$ cat src/rtl/led_frame_loader_if.sv
// SPI input and frame-output bundle for the LED frame loader.
// The master side drives the SPI lines and observes the committed frame and
// status strobes. The slave side is the loader itself.
interface led_frame_loader_if #(
  parameter int W = 72
);
  logic         spi_sclk;
  logic         spi_mosi;
  logic         spi_cs_n;
  logic [W-1:0] data_o;
  logic         busy;
  logic         frame_done;
  logic         frame_err;

  modport master (
    output spi_sclk, spi_mosi, spi_cs_n,
    input  data_o, busy, frame_done, frame_err
  );

  modport slave (
    input  spi_sclk, spi_mosi, spi_cs_n,
    output data_o, busy, frame_done, frame_err
  );
endinterface

$ cat src/rtl/led_frame_loader.sv
// LED frame loader: receives one W-bit frame over mode-0 SPI, MSB first, into
// a shadow register. It commits the frame to data_o atomically only when
// exactly W bits were clocked between cs_n falling and cs_n rising.
module led_frame_loader #(
  parameter int LED_CNT       = 3,
  parameter int CHANNELS      = 3,
  parameter int BITPERCHANNEL = 8
) (
  input  logic             clk,
  input  logic             reset,
  led_frame_loader_if.slave bus
);

  localparam int W     = LED_CNT * CHANNELS * BITPERCHANNEL;
  localparam int CNT_W = $clog2(W + 1);
  localparam logic [CNT_W-1:0] CNT_FULL = CNT_W'(W);

  typedef enum logic {IDLE, SHIFT} state_t;

  // Synchroniser stages: _p0 and _p1 form the 2-flop synchroniser, _p2 is history.
  logic cs_n_p0, cs_n_p1, cs_n_p2;
  logic sclk_p0, sclk_p1, sclk_p2;
  logic mosi_p0, mosi_p1, mosi_p2;

  // vld_pN marks that synchroniser stage N holds a post-reset sample of the pins.
  logic vld_p0, vld_p1;
  logic armed;

  state_t state_q, state_d;

  logic [W-1:0]     shadow_q, shadow_d;
  logic [W-1:0]     data_q, data_d;
  logic [CNT_W-1:0] cnt_q, cnt_d;
  logic             ovf_q, ovf_d;
  logic             done_q, done_d;
  logic             err_q, err_d;

  logic cs_fall, cs_rise, sclk_rise;

  // Bring the asynchronous SPI pins into the clk domain and keep one history sample.
  always_ff @(posedge clk) begin
    if (reset) begin
      cs_n_p0 <= 1'b1;
      cs_n_p1 <= 1'b1;
      cs_n_p2 <= 1'b1;
      sclk_p0 <= 1'b0;
      sclk_p1 <= 1'b0;
      sclk_p2 <= 1'b0;
      mosi_p0 <= 1'b0;
      mosi_p1 <= 1'b0;
      mosi_p2 <= 1'b0;
      vld_p0  <= 1'b0;
      vld_p1  <= 1'b0;
    end else begin
      cs_n_p0 <= bus.spi_cs_n;
      cs_n_p1 <= cs_n_p0;
      cs_n_p2 <= cs_n_p1;
      sclk_p0 <= bus.spi_sclk;
      sclk_p1 <= sclk_p0;
      sclk_p2 <= sclk_p1;
      mosi_p0 <= bus.spi_mosi;
      mosi_p1 <= mosi_p0;
      mosi_p2 <= mosi_p1;
      vld_p0  <= 1'b1;
      vld_p1  <= vld_p0;
    end
  end

  // Only accept a cs_n fall once a real high level of cs_n has been seen since
  // reset; the reset value of the cs_n flops is 1, so a pin held low through
  // reset would otherwise look like a frame start.
  always_ff @(posedge clk) begin
    if (reset) begin
      armed <= 1'b0;
    end else if (vld_p1 && cs_n_p1) begin
      armed <= 1'b1;
    end
  end

  // Edge detection compares synchroniser stage 2 against the history flop.
  // mosi is taken from the history flop: the sample taken just before sclk
  // was seen rising, when mode-0 data is guaranteed stable.
  assign cs_fall   = armed & cs_n_p2 & ~cs_n_p1;
  assign cs_rise   = ~cs_n_p2 & cs_n_p1;
  assign sclk_rise = ~sclk_p2 & sclk_p1;

  // FSM state register.
  always_ff @(posedge clk) begin
    if (reset) begin
      state_q <= IDLE;
    end else begin
      state_q <= state_d;
    end
  end

  // Next state, shifting, and commit/reject decision; cs_n rise outranks sclk rise.
  always_comb begin
    state_d  = state_q;
    shadow_d = shadow_q;
    data_d   = data_q;
    cnt_d    = cnt_q;
    ovf_d    = ovf_q;
    done_d   = 1'b0;
    err_d    = 1'b0;
    case (state_q)
      IDLE: begin
        if (cs_fall) begin
          state_d = SHIFT;
          cnt_d   = '0;
          ovf_d   = 1'b0;
        end
      end
      SHIFT: begin
        if (cs_rise) begin
          state_d = IDLE;
          if ((cnt_q == CNT_FULL) && !ovf_q) begin
            data_d = shadow_q;
            done_d = 1'b1;
          end else begin
            err_d = 1'b1;
          end
        end else if (sclk_rise) begin
          if (cnt_q == CNT_FULL) begin
            ovf_d = 1'b1;
          end else begin
            shadow_d = {shadow_q[W-2:0], mosi_p2};
            cnt_d    = cnt_q + 1'b1;
          end
        end
      end
      default: state_d = IDLE;
    endcase
  end

  // Frame datapath and status strobes; reset discards any partial frame silently.
  always_ff @(posedge clk) begin
    if (reset) begin
      shadow_q <= '0;
      data_q   <= '0;
      cnt_q    <= '0;
      ovf_q    <= 1'b0;
      done_q   <= 1'b0;
      err_q    <= 1'b0;
    end else begin
      shadow_q <= shadow_d;
      data_q   <= data_d;
      cnt_q    <= cnt_d;
      ovf_q    <= ovf_d;
      done_q   <= done_d;
      err_q    <= err_d;
    end
  end

  assign bus.data_o     = data_q;
  assign bus.busy       = (state_q == SHIFT);
  assign bus.frame_done = done_q;
  assign bus.frame_err  = err_q;

endmodule

$ cat src/flat_wrapper.sv
// flat-port wrapper written by rule: the top's interface ports become plain ports
module led_frame_loader_flat 
#(
  parameter int LED_CNT       = 3,
  parameter int CHANNELS      = 3,
  parameter int BITPERCHANNEL = 8
)
  (clk, reset, bus_spi_sclk, bus_spi_mosi, bus_spi_cs_n, bus_data_o, bus_busy, bus_frame_done, bus_frame_err);
  led_frame_loader_if #(.W((72))) bus_i ();
  input  logic clk;
  input  logic reset;
  input wire logic [$bits(bus_i.spi_sclk)-1:0] bus_spi_sclk;
  input wire logic [$bits(bus_i.spi_mosi)-1:0] bus_spi_mosi;
  input wire logic [$bits(bus_i.spi_cs_n)-1:0] bus_spi_cs_n;
  output wire logic [$bits(bus_i.data_o)-1:0] bus_data_o;
  output wire logic [$bits(bus_i.busy)-1:0] bus_busy;
  output wire logic [$bits(bus_i.frame_done)-1:0] bus_frame_done;
  output wire logic [$bits(bus_i.frame_err)-1:0] bus_frame_err;
  assign bus_i.spi_sclk = bus_spi_sclk;
  assign bus_i.spi_mosi = bus_spi_mosi;
  assign bus_i.spi_cs_n = bus_spi_cs_n;
  assign bus_data_o = bus_i.data_o;
  assign bus_busy = bus_i.busy;
  assign bus_frame_done = bus_i.frame_done;
  assign bus_frame_err = bus_i.frame_err;
  led_frame_loader #(.LED_CNT(LED_CNT), .CHANNELS(CHANNELS), .BITPERCHANNEL(BITPERCHANNEL)) u_core (.clk(clk), .reset(reset), .bus(bus_i));
endmodule
$ cat config.mk
export PLATFORM = ihp-sg13g2
export DESIGN_NAME = led_frame_loader_flat
export DESIGN_NICKNAME = d
export VERILOG_FILES = /design/src/rtl/led_frame_loader_if.sv /design/src/rtl/led_frame_loader.sv /design/src/flat_wrapper.sv
export SDC_FILE = /design/constraint.sdc
export NUM_CORES = 1
export LEC_CHECK = 0
export BUFFER_PORTS_ARGS = -buffer_cell sg13g2_buf_4
export CORE_UTILIZATION = 60
export CTS_BUF_LIST = sg13g2_buf_16
export CTS_CLUSTER_SIZE = 5
export DETAILED_ROUTE_END_ITERATION = 8
export GPL_TIMING_DRIVEN = 0
export PLACE_DENSITY = 0.84
export SETUP_SLACK_MARGIN = 0.5
export SYNTH_ARGS = -nofsm -noshare
export SYNTH_HDL_FRONTEND = slang
export SYNTH_SLANG_ARGS = --single-unit
$ cat constraint.sdc
create_clock -name clk -period 2.65 [get_ports clk]
set_input_delay 0.795 -clock clk [delete_from_list [all_inputs] [get_ports clk]]
set_output_delay 0.795 -clock clk [all_outputs]
set_load 0.1 [all_outputs]
==> metrics, run 1 <==
status finished with violations; failing checks max-fanout violations; fin crit share about three quarters; die height 185 µm; vias in the first global route 6946; total track usage between 10% and 20%; grt ovf 0; die area 34300 µm²; final WL 31100 µm; routability cong. between 0.4 and 0.5; # clock sinks 167; critical path launch point type flip-flop; CTS tree built; H-tree levels 5; setup TNS 0 ps; Port Buffers 79; DRC viols 0; ANT nets after route 0; crit path kind reg2reg; TritonCTS Buffers 49; CP arrival between 2000 and 2500 ps; first-pass GRT wire length a little under 50000 µm; Setup violations, final 0; worst hold path class reg2reg; crit path capture type flip-flop; Reg2Reg Setup Slack 640 ps; core area between 20000 and 25000 µm²; starting density of the core 61.3%; fin util between 80% and 90%; sequential-to-total area share from yosys stat 60.4%; # Taps 0; CP required ~2800 ps; Slew Viols, Final 0; commonest non-fill, non-tap cells in the layout 167 x dfrbpq_1, 167 x tiehi, 154 x nand3_1; hold_buf cts 0; clock latency on the worst-skew pair 290 ps; Syn-to-layout area delta 38.3%; I/O pins 80; initial antenna violation count 0; WL per Instance 27.2 µm; slew of the pin with the lowest slew margin 273 ps; Peak VDD IR 10.2 mV; vias after detailed routing 7090; area of the mapped netlist 13500 µm²; post-placement setup slack 408 ps; Cell Area, Placed 16500 µm²; RSZ-0062 raised after global routing false; NumNets Final 1141; synth unique cells 25; Die W 185 µm; Final WS setup 641 ps; n_diodes 0; Pwr Density between 300 and 400 nW/µm²; skew final between 4 and 5 ps; largest net degree at the start of global routing 17; share of cells above drive strength 1 about 15%; Max Cap Violations 0; Yosys reg bits around 170; hpwl dp 20100 µm; Root Buffer buf_16; Slew headroom 89.1%; vias per inst 6.21; Final Critical Period 2010 ps; f_max 0.498 GHz; Leak Pwr about 380 nW; Synth Area per Inst about 18 µm²; CTS Buffer Depth 3; worst-path maximum fanout 8; DRT iter0 DRCs between 500 and 600; # rows 39; final instance area 18700 µm²; cell count after synthesis between 700 and 800; TritonRoute pass-1 iters 5; max-fanout violation count 1; total power 0.00721 W; Yosys Warn Count 1; Worst-path clk slew 20 ps; Final Hold Vio Count 0
[cell usage after synthesis]
master	n	area [µm²]
or4_1	3	43.5
nor3_1	1	9.07
a21o_1	2	25.4
nor2b_1	9	81.6
tiehi	1	7.26
nand2b_1	3	27.2
and2_1	1	9.07
or2_1	4	36.3
a21oi_1	77	699
nand4_1	11	120
and3_1	1	12.7
dfrbpq_1	167	8180
inv_1	4	21.8
and4_1	2	29.0
nand3b_1	4	50.8
buf_2	29	263
o21ai_1	147	1330
buf_4	6	87.1
nor2_1	6	43.5
nor4_1	3	32.7
a22oi_1	1	10.8
buf_8	7	165
nand3_1	154	1400
nand2_1	75	544
buf_1	43	312
[timing repair]
action	CTS	global route
endpoints found under the setup margin	32	29
setup buffers	0	0
pin swaps	0	0
gates resized for setup	1	1
[final timing paths]
path	startpoint	end	depth (start not counted)
hold / removal	u_core.mosi_p1	u_core.mosi_p2	1
setup / recovery	u_core.cnt_q[0]	u_core.bus.data_o[36]	11
hold reg to reg	u_core.mosi_p1	u_core.mosi_p2	1
setup reg to reg	u_core.cnt_q[0]	u_core.bus.data_o[36]	11
[cell families after synthesis]
logic type,Yosys count,share of synthesized area [%]
flip-flops,167,60.4
AND/OR/NAND/NOR,277,18.0
other,1,0.0536
AO/OA/AOI/OAI,227,15.3
buffers and inverters,89,6.27
[stage by stage]
step	hold slack, ps	cells
global placement	248	1006
detailed placement	249	1085
floorplan	246	927
finish	259	1141
CTS	254	1141
global route	270	1141
[per-layer routing]
| metal | GRT usage (%) | wire length (µm) | vias up |
|---|---|---|---|
| Metal5 | 0 | 14 | - |
| Metal4 | 0.458 | 1900 | 4 |
| Metal3 | 17.1 | 12300 | 320 |
| Metal2 | 33.6 | 16900 | 3350 |
| Metal1 | - | - | 3416 |
[final cells by class]
cell class | count | area, µm²
Buffer | 85 | 827
Clock buffer | 49 | 2220
Clock inverter | 7 | 38.1
Fill cell | 696 | 3350
Inverter | 4 | 21.8
Multi-Input combinational cell | 504 | 4510
Sequential cell | 167 | 8180
Tie cell | 167 | 1210
Timing Repair Buffer | 158 | 1720
[worst max-delay path, cell delays in order, from the launching register on]
cell      delay, ps
dfrbpq_1        160
buf_4            70
buf_1           140
or4_1           240
or4_1           210
buf_4            90
buf_2           170
buf_8           130
buf_2           200
buf_8           130
buf_1           160
o21ai_1         150
[where the power goes]
part           total (W)  internal, W  switching (W)
registers        0.00343      0.00342     0.00000275
logic           0.000104    0.0000199      0.0000839
clock network    0.00368      0.00268       0.000998
total            0.00721      0.00613        0.00108
No activity file was read; power rests on OpenSTA's default activity.
==> inputs of run 2 (changes only) <==
CORE_UTILIZATION = 52   (was 60)
PLACE_DENSITY = 0.77   (was 0.84)
clock period = 1.8 ns   (was 2.65 ns; I/O delays follow)
==> run 2 against run 1 <==
Against the previous run:
- total power up 47%
- die area is 12% higher
- final cell count rose by 2.1%
- largest power group unchanged
- first-iteration DRC count shrank 12%
- via count rose by 4.6%
- clock-buffer cell count stayed put
- sequential share of layout area decreased by 4.0 points
- the flow still finishes with violations (max-fanout violations)
- highest routed layer unchanged
- non-clock buffer count grew 24
- clock power rose by 48%
- design area up 10%
==> metrics, run 2 (synthesis results as in run 1) <==
skew final 5.89 ps (+1.10 ps); CP peak stage delay 250 ps (about the same); Slowest cell on crit path or4_1; hold_buf cts 0 (unchanged); DRT iter0 DRCs 526 (-12%); DRC viols 0 (unchanged); routability cong. 0.475 (about the same); Leak Pwr 536 nW (+40%); status finished with violations; Metal4 usage 0.599% (+0.14 points); initial antenna violation count 0 (unchanged); Slew Viols, Final 0 (unchanged); first-pass GRT wire length 44200 µm (-8.7%); Syn-to-layout area delta 52.5%; Root Buffer buf_16; crit path kind reg2reg; Setup violations, final 0 (unchanged); total track usage 9.78% (-2.5 points); TritonRoute pass-1 iters 5 (unchanged); Worst-path clk slew 20 ps (about the same); largest net degree at the start of global routing 17 (unchanged); Placed Instances 1085 (unchanged); die height 196 µm (+6.0%); TritonCTS Buffers 49 (unchanged); Final Critical Period 1510 ps (-497 ps); busiest grt layer Metal2; commonest non-fill, non-tap cells in the layout 167 x tiehi, 165 x dfrbpq_1, 154 x nand3_1; slew of the pin with the lowest slew margin 218 ps (-55.3 ps); Port Buffers 79 (unchanged); f_max 0.661 GHz (+33%); Slew headroom 91.3% (+2.2 points); CTS Buffer Depth 3 (unchanged); Cell Area, Placed 16500 µm² (unchanged); worst-path cell chain buf_2 -> nand3b_1 -> or4_1 -> buf_8 -> buf_16 -> buf_4 -> buf_1 -> buf_2 -> buf_4 -> nand3_1 -> o21ai_1; vias per inst 6.36 (+2.4%); worst-path maximum fanout 8 (unchanged); RSZ-0062 raised after global routing true; hpwl dp 20000 µm (-0.34%); grt Metal2 use 25.4% (-8.2 points); I/O pins 80 (unchanged); max-fanout violation count 1 (unchanged); failing checks max-fanout violations; vias in the first global route 6649 (-4.3%); Pwr Density 515 nW/µm² (+34%); H-tree levels 5 (unchanged); vias after detailed routing 7414 (+4.6%); critical path launch point type flip-flop; Die W 196 µm (+6.0%); multi-input logic area 4550 µm² (+0.89%); # rows 42 (+7.7%); clock latency on the worst-skew pair 290 ps (about the same); share of cells above drive strength 1 21.5% (+6.5 points); # Taps 0 (unchanged); WL per Instance 29.7 µm (+9.0%); critical path's top delay family buffers and inverters; NumNets Final 1165 (+2.1%); worst hold path class reg2reg; CP arrival 1670 ps (-480 ps); CP required 1960 ps (-830 ps); n_diodes 0 (unchanged); commonest non-fill, non-tap cell in the layout tiehi; final WL 34600 µm (+11%); fin crit share 84.0% (+8.2 points); ANT nets after route 0 (unchanged); fillers 815 (+17%); Final Hold Vio Count 0 (unchanged); starting density of the core 53.0% (-8.3 points); filler-free cell count of the finished design 1165 (+2.1%); Max Cap Violations 0 (unchanged); final instance area 20700 µm² (+10%); min-delay src u_core.mosi_p1; crit path capture type flip-flop; Critical Path Start u_core.cnt_q[2]; FF/Latch Area 8180 µm² (about the same); origin of the critical flop-to-flop path u_core.cnt_q[2]; GRT Metal3 Usage 14.4% (-2.7 points); core area 25500 µm² (+16%); Buffers & Inverters on Critical Path 7 (-1); Peak VDD IR 13.3 mV (+31%); die area 38600 µm² (+12%); # clock sinks 167 (unchanged); CTS tree built; grt ovf 0 (unchanged)
-- run 2: cell type report --
class	instances	share of cell area (%)
clock buffer	49	10.8
multi-input combinational	504	22.0
timing repair buffer	182	14.7
inverter	4	0.105
sequential	167	39.6
tie	167	5.87
clock inverter	7	0.184
buffer	85	6.71
-- run 2: power by group --
part | total (W) | internal, W | switching (W)
Combinational | 0.000165 | 0.0000365 | 0.000128
Sequential | 0.00504 | 0.00504 | 0.00000364
Clock | 0.00543 | 0.00395 | 0.00148
-- run 2: path summary, 6_finish.rpt --
| check | end | slack, ps | cells after the start |
|---|---|---|---|
| setup / recovery | u_core.bus.data_o[24] | 290 | 11 |
| hold / removal | u_core.mosi_p2 | 260 | 1 |
| setup reg to reg | u_core.bus.data_o[24] | 290 | 11 |
| hold reg to reg | u_core.mosi_p2 | 260 | 1 |
-- run 2: per-layer routing --
| layer | part of all wire, % | wire (µm) |
|---|---|---|
| Metal4 | 7.8 | 2710 |
| Metal3 | 39 | 13600 |
| Metal5 | 0.012 | 4 |
| Metal2 | 53 | 18200 |
-- run 2: timing repair --
item / 4_1_cts / 5_1_grt
endpoints found under the setup margin: 153 / 153
resized for setup: 109 / 107
pin swaps: 38 / 42
setup buffers: 7 / 17
-- run 2: metrics by stage --
step / hold WS (ps) / TNS, ps / total power (W) / utilization [%] / worst slack, ps
final: 257 / 0 / 0.0106 / 80.9 / 288
after global routing: 259 / 0 / 0.0108 / 80.9 / 226
after CTS: 248 / 0 / 0.0106 / 76.0 / 393
after detailed placement: 248 / -19340 / 0.00521 / 64.5 / -410
after global placement: 247 / 0 / 0.00519 / 62.3 / 243
after floorplan: 246 / 0 / 0.00516 / - / 526
==> inputs of run 3 (changes only) <==
clock period = 1.3 ns   (was 1.8 ns; I/O delays follow)
==> run 3 against run 2 <==
Against the previous run:
- the flow finishes with violations (max-fanout violations, negative setup slack)
- core utilization grew 17 points
- worst setup slack lost 660 ps
- critical path type unchanged
- sequential share of layout area shrank 6.4 points
- first-iteration DRC count grew to 2.6 times the previous value
- final cell count grew 8.8%
- clock skew grew 10 ps
- die area is the same
- hold slack gained 15 ps
- clock-buffer cell count is the same
- sequential power grew 39%
==> metrics, run 3 (synthesis results as in run 1) <==
clock latency on the worst-skew pair 300 ps (about the same); routability cong. 0.475 (about the same); Slew headroom 87.8% (-3.5 points); Worst-path clk slew 20 ps (about the same); commonest non-fill, non-tap cells in the layout 180 x buf_16, 167 x tiehi, 154 x nand3_1; die area 38600 µm² (unchanged); Final Hold Vio Count 0 (unchanged); critical path launch point type flip-flop; fin crit share 128% (+44 points); combinational share of power 2.0% (+0.5 points); Leak Pwr 467 nW (-13%); largest net degree at the start of global routing 17 (unchanged); Root Buffer buf_16; # Taps 0 (unchanged); hold_buf cts 0 (unchanged); CTS tree built; Flop pwr share 46.0% (-1.4 points); CP peak stage delay 280 ps (+30 ps); failing checks max-fanout violations, negative setup slack; Slew Viols, Final 0 (unchanged); RSZ-0062 raised after global routing true; total net switching power 0.00264 W (+64%); hpwl dp 19900 µm (-0.44%); highest routed metal layer Metal5; vias per inst 7.58 (+19%); Peak VDD IR 6.99 mV (-47%); skew final 16.3 ps (+10.4 ps); Final WS setup -369 ps (-656 ps); DRT iter0 DRCs 1385 (+160%); TritonRoute pass-1 iters 5 (unchanged); Final Critical Period 1670 ps (+156 ps); critical path's top delay family buffers and inverters; post-placement setup slack -948 ps (-538 ps); ANT nets after route 0 (unchanged); Die W 196 µm (unchanged); CTS Buffer Depth 3 (unchanged); filler-free cell count of the finished design 1267 (+8.8%); H-tree levels 5 (unchanged); DRC viols 0 (unchanged); WL per Instance 46.9 µm (+58%); max-fanout violation count 1 (unchanged); worst-path maximum fanout 7 (-1); Internal Dissipation 0.0125 W (+39%); worst-path cell chain nand3b_1 -> or4_1 -> buf_8 -> buf_16 -> buf_16 -> buf_16 -> buf_4 -> buf_16 -> buf_8 -> o21ai_1; Max Cap Violations 0 (unchanged); vias in the first global route 8182 (+23%); status finished with violations; crit path kind reg2reg; CP required 1430 ps (-530 ps); core area 25500 µm² (unchanged); final instance area 25100 µm² (+21%); Metal4 WL 11100 µm (+310%); grt ovf 0 (unchanged); Clock power frac 51.9% (+0.9 points); fin util 98.2% (+17 points); Port Buffers 79 (unchanged); Setup violations, final 148 (+148); initial antenna violation count 0 (unchanged); Pwr Density 606 nW/µm² (+18%); vias after detailed routing 9603 (+30%); wl on Metal2 26800 µm (+47%); # rows 42 (unchanged); Slowest cell on crit path dfrbpq_1; NumNets Final 1259 (+8.1%); Syn-to-layout area delta 85.0%; slew of the pin with the lowest slew margin 307 ps (+88.6 ps); Placed Instances 1085 (unchanged); # clock sinks 167 (unchanged); n_diodes 0 (unchanged); CP arrival 1800 ps (+130 ps); worst hold path class reg2reg; Critical Path Most Common Cell buf_16; starting density of the core 53.0% (unchanged); TritonCTS Buffers 49 (unchanged); Cell Area, Placed 17100 µm² (+3.8%); share of cells above drive strength 1 29.8% (+8.2 points); first-pass GRT wire length 68300 µm (+55%); final WL 59400 µm (+72%); commonest non-fill, non-tap cell in the layout buf_16; Buffers & Inverters on Critical Path 7 (unchanged); die height 196 µm (unchanged); f_max 0.599 GHz (-9.4%); I/O pins 80 (unchanged); Switching Share 17.4% (+2.2 points); total track usage 15.9% (+6.1 points); routed wl Metal3 21300 µm (+56%); crit path capture type flip-flop
==> run 3: changes by cell type in the layout (fill, tap and decap cells not counted), moves of 2 or more <==
| cell | change |
|---|---|
| dfrbpq_2 | +76 |
| dfrbpq_1 | -76 |
| buf_1 | +68 |
| a21oi_2 | +21 |
| buf_8 | +9 |
| a21oi_1 | -21 |
| buf_16 | +102 |
| inv_1 | +7 |
| buf_4 | -87 |
| buf_2 | +2 |
==> run 3: cell type report <==
cell class	count	area, µm²
Sequential cell	167	8320
Timing Repair Buffer	276	6630
Multi-Input combinational cell	504	4680
Clock buffer	49	2220
Buffer	85	1890
Tie cell	167	1210
Fill cell	176	468
Clock inverter	15	81.6
Inverter	4	27.2
==> run 3: worst paths after layout <==
path	start	end	slack [ps]	cells after the start
min reg2reg	u_core.mosi_p0	u_core.mosi_p1	270	1
max	u_core.cnt_q[3]	u_core.bus.data_o[9]	-370	10
min	u_core.mosi_p0	u_core.mosi_p1	270	1
max reg2reg	u_core.cnt_q[3]	u_core.bus.data_o[9]	-370	10
==> run 3: metrics by stage <==
step,setup TNS (ps),hold WS [ps],total power [W]
5_1_grt,-35600,245,0.0153
3_5_place_dp,-97540,248,0.00723
6_report,-31010,272,0.0152
4_1_cts,-15130,246,0.0147
2_1_floorplan,0,246,0.00717
3_3_place_gp,-3400,247,0.00721
==> run 3: power by group through the flow <==
stage	combinational [W]	clock [W]	sequential, W
floorplan	0.000125	0	0.00704
global placement	0.000169	0	0.00704
detailed placement	0.000193	0	0.00704
CTS	0.000207	0.00753	0.00699
global route	0.000324	0.00803	0.00699
finish	0.000310	0.00789	0.00699
==> run 3: timing repair <==
action / CTS / global route
gates resized for setup: 312 / 117
setup endpoints to repair: 241 / 238
hold endpoints to repair: 0 / 0
setup buffers: 68 / 50
pin swaps: 130 / 71
==> run 3: routing by layer <==
layer / global-route usage, % / vias to the layer above
Metal1: - / 3655
Metal2: 45.4 / 4703
Metal3: 19.0 / 1200
Metal4: 2.72 / 45
Metal5: 0 / -
